### src/rtl/rr_mux3_arbiter.sv
// rtl/rr_mux3_arbiter.sv - round-robin arbiter driving a shared 3:1 registered mux
module rr_mux3_arbiter #(
  parameter int W        = 1,
  parameter int MAX_HOLD = 4
) (
  input  logic         clk,
  input  logic         rst,
  input  logic [2:0]   req,
  input  logic [W-1:0] a,
  input  logic [W-1:0] b,
  input  logic [W-1:0] c,
  output logic [2:0]   gnt,
  output logic [1:0]   s,
  output logic [W-1:0] o,
  output logic         o_valid
);

  typedef enum logic {
    IDLE = 1'b0,
    BUSY = 1'b1
  } state_t;

  localparam logic [3:0] HOLD_MAX = 4'(MAX_HOLD);

  state_t       state, state_nxt;
  logic [1:0]   last, last_nxt;
  logic [3:0]   cnt, cnt_nxt;
  logic [2:0]   gnt_nxt;
  logic [1:0]   s_nxt;
  logic [W-1:0] o_nxt;

  logic [2:0]   owner_mask;
  logic [2:0]   others;
  logic         keep;
  logic         take;
  logic [1:0]   pick;

  // Index after i in the 0->1->2->0 ring.
  function automatic logic [1:0] succ(input logic [1:0] i);
    return (i == 2'd2) ? 2'd0 : i + 2'd1;
  endfunction

  // First set bit of m scanning the ring from start; m must be non-zero.
  function automatic logic [1:0] first_from(input logic [1:0] start, input logic [2:0] m);
    logic [2:0] r;
    logic [2:0] sum;
    case (start)
      2'd0:    r = m;
      2'd1:    r = {m[0], m[2], m[1]};
      default: r = {m[1], m[0], m[2]};
    endcase
    sum = {1'b0, start} + (r[0] ? 3'd0 : (r[1] ? 3'd1 : 3'd2));
    return (sum >= 3'd3) ? 2'(sum - 3'd3) : sum[1:0];
  endfunction

  // Data of requester idx; index 3 is never selected.
  function automatic logic [W-1:0] sel_data(input logic [1:0] idx);
    case (idx)
      2'd0:    return a;
      2'd1:    return b;
      default: return c;
    endcase
  endfunction

  // State, grant, select, data and arbitration bookkeeping registers.
  always_ff @(posedge clk or posedge rst) begin
    if (rst) begin
      state <= IDLE;
      gnt   <= 3'b000;
      s     <= 2'd0;
      o     <= '0;
      cnt   <= 4'd0;
      last  <= 2'd2;
    end else begin
      state <= state_nxt;
      gnt   <= gnt_nxt;
      s     <= s_nxt;
      o     <= o_nxt;
      cnt   <= cnt_nxt;
      last  <= last_nxt;
    end
  end

  // Arbitration decision: keep the current owner, hand over to the next requester, or go idle.
  always_comb begin
    owner_mask = (state == BUSY) ? (3'b001 << s) : 3'b000;
    others     = req & ~owner_mask;
    keep       = (state == BUSY) && (|(req & owner_mask)) &&
                 ((cnt < HOLD_MAX) || (others == 3'b000));
    take       = !keep && (|others);
    pick       = first_from(succ(last), others);
    state_nxt  = (keep || take) ? BUSY : IDLE;
  end

  // Next registered outputs; s and o hold when nobody owns the mux.
  always_comb begin
    gnt_nxt  = 3'b000;
    s_nxt    = s;
    o_nxt    = o;
    cnt_nxt  = 4'd0;
    last_nxt = last;
    if (keep) begin
      gnt_nxt = gnt;
      o_nxt   = sel_data(s);
      cnt_nxt = (cnt < HOLD_MAX) ? cnt + 4'd1 : cnt;
    end else if (take) begin
      gnt_nxt  = 3'b001 << pick;
      s_nxt    = pick;
      o_nxt    = sel_data(pick);
      cnt_nxt  = 4'd1;
      last_nxt = pick;
    end
  end

  assign o_valid = |gnt;

endmodule
### config.mk
export PLATFORM = asap7
export DESIGN_NAME = rr_mux3_arbiter
export DESIGN_NICKNAME = d
export VERILOG_FILES = /design/src/rtl/rr_mux3_arbiter.sv
export SDC_FILE = /design/constraint.sdc
export NUM_CORES = 1
export LEC_CHECK = 0
export BUFFER_PORTS_ARGS = -buffer_cell BUFx2_ASAP7_75t_R
export CAP_MARGIN = 20
export CORE_MARGIN = 1
export CORE_UTILIZATION = 35
export CORNER = BC
export DETAILED_ROUTE_END_ITERATION = 10
export SKIP_CTS_REPAIR_TIMING = 1
export SYNTH_ARGS = -nofsm -noshare
export SYNTH_HDL_FRONTEND = slang
export SYNTH_SLANG_ARGS = --single-unit
### constraint.sdc
# times in ps, capacitances in fF
create_clock -name clk -period 260 [get_ports clk]
set_input_delay 39 -clock clk [delete_from_list [all_inputs] [get_ports clk]]
set_output_delay 39 -clock clk [all_outputs]
set_load 2 [all_outputs]
==> impl_results.md, run 1 <==
- Status: finished, final reports clean
- Yosys warnings: 1
- Iter 0 DRT Violations: 17
- Area Overhead vs Synth: 17.7%
- Die Ht: 7.84 µm
- Power per cell area: 31700 mW/mm²
- Total die area: 61.5 µm²
- Adder-Cell Fraction of Synth Area: 0
- CP Max Fanout: 10
- Simple-gate share of the synthesized area: 0.193
- Clk root buf: BUFx2
- Synth cell types: 32
- Clock-pin transition on the worst setup and hold timing paths: 15 ps
- Final critical-path share of the clock period: 0.889
- Compound-Gate Fraction of Synth Area: 0.284
- Lkg Pwr: 6.16 nW
- Layout cell share with drive strength beyond 1: 0.374
- Row count: 21
- GP Congestion: 0.472
- Wl on M2: 71 µm
- Setup ws final: 28.8 ps
- Via count: 799
- Worst-margin pin slew: 75.2 ps
- Int Power: 255 µW
- Tmin final: 231 ps
- WL per Instance: 1.32 µm
- M4 WL post-DR: 14 µm
- Pin count of the biggest net entering global routing: 13
- Worst IR Drop VDD: 10100 µV
- Design Area, Final: 14.1 µm²
- Clock power frac: 0.082
- Sw Ratio: 0.428
- Crit path arrival time: 249 ps
- Clock buffer depth: 2
- Sequential power share: 0.318
- DRT antenna net count: 0
- Fin util: 0.429
- Register area share after synthesis: 0.380
- Fin Setup TNS: 0 ps
- Max cap viols: 0
- Dpl cells: 146
- Crit. End Element: flip-flop
- GRT Util Overall: 0.0435
- Syn Area/Cell: 0.139 µm²
- Hold Crit Class: in2async
- Fillers: 172
- Placed cell area: 13.9 µm²
- Nets: 117
- DR vias/cell: 5.36
- CORE AREA: 32.8 µm²
- DR pass1 iterations: 2
- Antenna diodes: 0
- Number of top-level pins: 15
- Combinational family with the most area after synthesis: compound AO/OA/AOI/OAI gates
- Crit path required time: 278 ps
- H-Tree Depth: 1
- CTS tree: done
- Area fraction of the dominant cell type after synthesis: 0.380
- Max Clk Rate: 4.33 GHz
- Rel. slew slack: 0.765
- Clk_skew: 1.79 ps
- WL final: 196 µm
- Area leader, netlist: DFFASRHQNx1
- Fin. Hold Viols: 0
- Finished Layout Cells: 149
- Number of global-route vias before repair: 786
- CTS sink cnt: 12
- Port bufs: 14
- Initial core utilization: 0.365
- Setup violations, final: 0
- M3 WL: 100 µm
- Switch Pwr: 191 µW
- Most frequent cells in the layout: BUFx2, DFFASRHQNx1, TIEHIx1
- Commonest non-fill, non-tap cell in the layout: BUFx2
- Die width: 7.84 µm
- RSZ-0062 raised after global routing: false
- Slew Limit Fails: 0
- Total CTS buffers: 3
- Latest clock arrival within the worst-skew pair: 29 ps
- Smallest hold slack: 24.6 ps
- Place WS: 31.2 ps
- DP HPWL: 159 µm
- Post-synthesis xor/xnor area fraction: 0.0134
- First-pass GRT wire length: 337 µm
- Top post-synthesis cells by area: DFFASRHQNx1, AO21x1, INVx1, AOI21x1, BUFx6f
- Remaining DRCs: 0
- Seq cells post-synth: 12
- Crit path launch type: flip-flop
- Combinational Power Share: 0.600
- Post-synthesis instance total: 86
- Mapped Area: 12.0 µm²
- Gr ovfl total: 0
- Overall power: 446 µW
- Crit Path Class: reg2reg
==> kinds of logic (layout without fill, tap and decap cells) <==
logic type      Yosys count  after routing
compound gates           28             28
simple gates             24             24
buf+inv                  20             30
flops                    12             12
other cells               1             12
xor+xnor                  1              1
==> routing by layer <==
layer	vias to the layer above	share of wire	track usage
M4	14	0.071	0.0181
M3	44	0.51	0.0904
M5	0	0.046	0.0166
M7	-	0	0
M6	0	0	0
M1	318	-	-
M2	423	0.36	0.0883
==> synthesized netlist by cell type <==
cell	count
OA21x2	4
INVx5	1
AO32x1	1
AO211x2	1
NAND2x1	3
AOI21x1	4
OA33x2	1
INVx4	1
OR3x1	3
OAI22x1	3
INVx1	11
AND2x4	1
AND2x2	4
BUFx4f	2
NAND2x2	1
BUFx2	1
XNOR2x2	1
DFFASRHQNx1	12
AND3x2	1
AO221x1	1
NOR2x1	4
OA211x2	1
NOR3x1	1
OA22x2	2
AO21x1	8
AND3x1	3
BUFx6f	3
OAI21x1	1
OA31x2	1
OR2x2	3
TIEHIx1	1
BUFx3	1
==> flip-flops by register name (all words and copies together), names as in the netlist <==
signal,cells
gnt,3
s,2
last,1
cnt,4
o,1
state,1
==> path summary, 6_finish.rpt <==
check                                    from                  end  slack (ps)  cells past startpoint
setup / recovery             s[1]$_DFFE_PP0P_        o$_DFFE_PP0P_          29                      6
hold / removal                            rst   cnt[1]$_DFFE_PP0P_          25                      2
setup reg to reg             s[1]$_DFFE_PP0P_        o$_DFFE_PP0P_          29                      6
hold reg to reg            cnt[3]$_DFFE_PP0P_   cnt[3]$_DFFE_PP0P_          41                      1
max in group asynchronous                 rst  last[1]$_DFFE_PP1P_         200                      2
min in group clk                            a        o$_DFFE_PP0P_          35                      3
==> power by group through the flow <==
stage	combinational (mW)	clock [mW]	sequential (mW)
floorplan	0.269	0	0.123
global route	0.280	0.0390	0.144
CTS	0.270	0.0378	0.142
finish	0.268	0.0366	0.142
detailed placement	0.269	0	0.144
global placement	0.268	0	0.143
==> critical path, stage by stage, from the launching register on <==
cell and delay, ps:
DFFASRHQNx1 66, AND2x4 25, AO21x1 15, OA33x2 27, AO211x2 32, NAND2x2 24
OA31x2 27
==> final cells by class <==
cell class                      instances  area (µm²)  share of cell area
Clock buffer                            3       0.219              0.0155
Inverter                               13       0.671              0.0477
Multi-Input combinational cell         53        5.86               0.417
Sequential cell                        12        4.55               0.323
Tap cell                               42        1.22              0.0870
Tie cell                               12       0.525              0.0373
Timing Repair Buffer                   14        1.02              0.0725
Power figures use the tool's default switching activity.
==> run 2, diff against run 1 <==
--- a/config.mk
+++ b/config.mk
@@ -8,9 +8,11 @@
 export BUFFER_PORTS_ARGS = -buffer_cell BUFx2_ASAP7_75t_R
 export CAP_MARGIN = 20
 export CORE_MARGIN = 1
-export CORE_UTILIZATION = 35
+export CORE_UTILIZATION = 55
 export CORNER = BC
 export DETAILED_ROUTE_END_ITERATION = 10
+export PLACE_DENSITY = 0.79
+export REMOVE_ABC_BUFFERS = 1
 export SKIP_CTS_REPAIR_TIMING = 1
 export SYNTH_ARGS = -nofsm -noshare
 export SYNTH_HDL_FRONTEND = slang
==> impl_results.md, run 2 (synthesis gave the netlist of run 1 again) <==
- Via count: 823
- CP Max Fanout: 10
- Number of top-level pins: 15
- Total die area: 44.4 µm²
- Latest clock arrival within the worst-skew pair: 31 ps
- M4 WL post-DR: 18 µm
- Fin util: 0.713
- Place WS: 32.0 ps
- First-pass GRT wire length: 361 µm
- Worst IR Drop VDD: 8920 µV
- Setup violations, final: 0
- Max cap viols: 0
- CTS tree: done
- Number of global-route vias before repair: 838
- Top flop regs: cnt (4), gnt (3), s (2)
- Most frequent cells in the layout: BUFx2, DFFASRHQNx1, TIEHIx1
- Total CTS buffers: 3
- Hold Crit Class: in2async
- CTS sink cnt: 12
- Clk root buf: BUFx2
- Final critical-path share of the clock period: 0.898
- Worst reg-to-reg setup slack: 27 ps
- Setup ws final: 26.5 ps
- WL final: 209 µm
- Worst-margin pin slew: 73.4 ps
- Slew Limit Fails: 0
- Clk_skew: 1.88 ps
- Remaining DRCs: 0
- Die width: 6.66 µm
- CORE AREA: 19.8 µm²
- Lkg Pwr: 6.50 nW
- DR pass1 iterations: 3
- DRT antenna net count: 0
- Crit Path Class: reg2reg
- Nets: 119
- Tmin final: 233 ps
- Crit. End Element: flip-flop
- Port bufs: 14
- GRT Util Overall: 0.0671
- Gr ovfl total: 0
- Die Ht: 6.66 µm
- WL per Instance: 1.47 µm
- Fin Setup TNS: 0 ps
- Clock buffer depth: 2
- Area Overhead vs Synth: 18.2%
- Max reg flops: 4
- Status: finished, final reports clean
- M3 WL: 111 µm
- Crit path arrival time: 251 ps
- Fillers: 93
- Fin. Hold Viols: 0
- Clock-pin transition on the worst setup and hold timing paths: 17 ps
- Rel. slew slack: 0.771
- Register name with the most flops: cnt
- H-Tree Depth: 1
- Crit path launch type: flip-flop
- Layout cell share with drive strength beyond 1: 0.391
- Commonest non-fill, non-tap cell in the layout: BUFx2
- Initial core utilization: 0.603
- Pin count of the biggest net entering global routing: 13
- Iter 0 DRT Violations: 8
- DR vias/cell: 5.80
- Power per cell area: 33400 mW/mm²
- DP HPWL: 167 µm
- Crit path required time: 278 ps
- GP Congestion: 0.467
- Max Clk Rate: 4.28 GHz
- Antenna diodes: 0
- RSZ-0062 raised after global routing: false
- Row count: 16
- Wl on M2: 64 µm
-- run 2: stage by stage --
stage / area, µm² / power (mW) / cells / hold slack (ps)
2_1_floorplan: 11.6 / 0.364 / 90 / 39.4
3_3_place_gp: 13.7 / 0.413 / 138 / 41.0
3_5_place_dp: 13.7 / 0.417 / 138 / 41.8
4_1_cts: 14.1 / 0.473 / 142 / 22.1
5_1_grt: 14.1 / 0.488 / 142 / 22.7
6_report: 14.1 / 0.472 / 142 / 21.8
-- run 2: area by class of cell --
| cell class | count | area [µm²] | share of cell area |
|---|---|---|---|
| multi-input combinational | 53 | 5.86 | 0.415 |
| sequential | 12 | 4.55 | 0.322 |
| timing repair buffer | 16 | 1.20 | 0.0846 |
| tap | 32 | 0.933 | 0.0660 |
| inverter | 13 | 0.671 | 0.0475 |
| tie | 12 | 0.525 | 0.0372 |
| clock buffer | 4 | 0.394 | 0.0279 |
-- run 2: critical path: stages, from the launching register on --
cell and delay, ps:
DFFASRHQNx1 67, AND2x4 25, AO21x1 15, OA33x2 27, AO211x2 33, NAND2x2 23, OA31x2 27
-- run 2: routing by layer --
layer	track usage	up-vias	share of wire
M5	0.0378	0	0.072
M1	-	323	-
M3	0.142	55	0.53
M7	0	-	0
M2	0.129	428	0.31
M4	0.0204	17	0.086
M6	0	0	0
-- run 2: power breakdown --
group	switching [mW]	total (mW)	internal (mW)
clock network	0.0240	0.0567	0.0327
registers	0.0333	0.136	0.103
logic	0.139	0.280	0.140
-- run 2: worst paths after layout --
| path | from | to | depth (start not counted) |
|---|---|---|---|
| max in group asynchronous | rst | last[1]$_DFFE_PP1P_ | 2 |
| setup reg to reg | s[1]$_DFFE_PP0P_ | o$_DFFE_PP0P_ | 6 |
| min in group clk | a | o$_DFFE_PP0P_ | 3 |
| setup / recovery | s[1]$_DFFE_PP0P_ | o$_DFFE_PP0P_ | 6 |
| hold / removal | rst | cnt[3]$_DFFE_PP0P_ | 2 |
| hold reg to reg | cnt[3]$_DFFE_PP0P_ | cnt[3]$_DFFE_PP0P_ | 1 |
==> run 3, diff against run 2 <==
--- a/config.mk
+++ b/config.mk
@@ -13,6 +13,7 @@
 export DETAILED_ROUTE_END_ITERATION = 10
 export PLACE_DENSITY = 0.79
 export REMOVE_ABC_BUFFERS = 1
+export SETUP_SLACK_MARGIN = 30.0
 export SKIP_CTS_REPAIR_TIMING = 1
 export SYNTH_ARGS = -nofsm -noshare
 export SYNTH_HDL_FRONTEND = slang
==> impl_results.md, run 3 (synthesis gave the netlist of run 1 again) <==
- Pin count of the biggest net entering global routing: 13
- Design Area, Final: 14.3 µm²
- Combinational Power Share: 0.609
- CORE AREA: 19.8 µm²
- Final critical-path share of the clock period: 0.856
- Initial core utilization: 0.603
- DR vias/cell: 5.98
- Via count: 861
- H-Tree Depth: 1
- Sequential power share: 0.274
- Number of global-route vias before repair: 838
- Area of the multi-input gates: 5.86 µm²
- Int Power: 282 µW
- WL final: 224 µm
- Fin. Hold Viols: 0
- Register name with the most flops: cnt
- Crit Path Class: reg2reg
- Worst IR Drop VDD: 8940 µV
- Max cap viols: 0
- Max Clk Rate: 4.49 GHz
- CP max-delay cell: DFFASRHQNx1
- Die Ht: 6.66 µm
- Clock power frac: 0.117
- CTS tree: done
- Reg area: 4.55 µm²
- CP most frequent cell: AO21x1
- Remaining DRCs: 0
- CP Max Fanout: 10
- Crit path launch type: flip-flop
- DRT antenna net count: 0
- Lkg Pwr: 6.64 nW
- Top flop regs: cnt (4), gnt (3), s (2)
- Iter 0 DRT Violations: 4
- Antenna diodes: 0
- Crit. End Element: flip-flop
- DP HPWL: 167 µm
- Rel. slew slack: 0.765
- Clk root buf: BUFx2
- Worst-margin pin slew: 75.3 ps
- Dpl cells: 138
- Status: finished, final reports clean
- Port bufs: 14
- Most frequent cells in the layout: BUFx2, DFFASRHQNx1, TIEHIx1
- Crit path required time: 277 ps
- CP cell instances: BUFx3 -> AND2x2 -> AO21x1 -> AOI21x1 -> AO211x2 -> AND3x2 -> AO21x1
- Area Overhead vs Synth: 19.6%
- Power per cell area: 33800 mW/mm²
- Worst R2R Path Depth: 7
- Layout cell share with drive strength beyond 1: 0.402
- Clock buffer depth: 2
- Setup violations, final: 0
- First-pass GRT wire length: 361 µm
- Total CTS buffers: 3
- Tmin final: 223 ps
- GP Congestion: 0.467
- GRT Util Overall: 0.0671
- Hold Crit Class: in2async
- DR pass1 iterations: 4
- Slew Limit Fails: 0
- Crit path arrival time: 240 ps
- Clock-pin transition on the worst setup and hold timing paths: 17 ps
- Gr ovfl total: 0
- Latest clock arrival within the worst-skew pair: 31 ps
- Max reg flops: 4
- Placed cell area: 13.7 µm²
- Number of top-level pins: 15
- Fin Setup TNS: 0 ps
- Finished Layout Cells: 144
- Critical path's largest stage delay: 57 ps
- Clk_skew: 2.01 ps
- WL per Instance: 1.56 µm
- Die width: 6.66 µm
- Switch Pwr: 200 µW
- Sw Ratio: 0.415
- RSZ-0062 raised after global routing: false
- Nets: 121
- CTS sink cnt: 12
- Fillers: 93
- Row count: 16
- Total die area: 44.4 µm²
- Commonest non-fill, non-tap cell in the layout: BUFx2
## run 3: critical path, delay by kind of cell (launching register included)
kind	cells	cell delay, ps
AO/OA/AOI/OAI	4	78
flip-flops	1	57
AND/OR/NAND/NOR	2	47
buffers and inverters	1	24
## run 3: final timing paths
path,endpoint,start,slack [ps]
setup / recovery,gnt[0]$_DFFE_PP0N_,s[1]$_DFFE_PP0P_,37
hold / removal,cnt[3]$_DFFE_PP0P_,rst,23
setup reg to reg,gnt[0]$_DFFE_PP0N_,s[1]$_DFFE_PP0P_,37
hold reg to reg,gnt[1]$_DFFE_PP0N_,gnt[1]$_DFFE_PP0N_,42
max in group asynchronous,last[1]$_DFFE_PP1P_,rst,202
min in group clk,o$_DFFE_PP0P_,a,34
## run 3: per-layer routing
metal	up-vias	routed length [µm]	global-route usage
M2	441	68	0.129
M7	-	0	0
M4	19	22	0.0204
M6	0	0	0
M5	0	15	0.0378
M3	74	118	0.142
M1	327	-	-
## run 3: cell type report
cell class                      instances  area share
Clock buffer                            4      0.0275
Inverter                               13      0.0469
Multi-Input combinational cell         53       0.410
Sequential cell                        12       0.318
Tap cell                               32      0.0652
Tie cell                               12      0.0367
Timing Repair Buffer                   18      0.0958
## run 3: metrics by stage
| stage | setup WS (ps) | utilization | total power [mW] | hold slack, ps |
|---|---|---|---|---|
| after floorplan | 40.4 | - | 0.364 | 39.4 |
| after global placement | 34.6 | 0.693 | 0.413 | 41.0 |
| after detailed placement | 32.0 | 0.693 | 0.417 | 41.8 |
| after CTS | 28.0 | 0.713 | 0.473 | 22.1 |
| after global routing | 35.5 | 0.721 | 0.498 | 22.3 |
| final | 37.4 | 0.721 | 0.483 | 22.5 |
## run 3: power groups by stage
stage	Combinational (mW)	Sequential, mW	Clock, mW
floorplan	0.225	0.139	0
global placement	0.276	0.136	0
detailed placement	0.279	0.138	0
CTS	0.280	0.136	0.0573
global route	0.304	0.134	0.0600
finish	0.294	0.132	0.0564
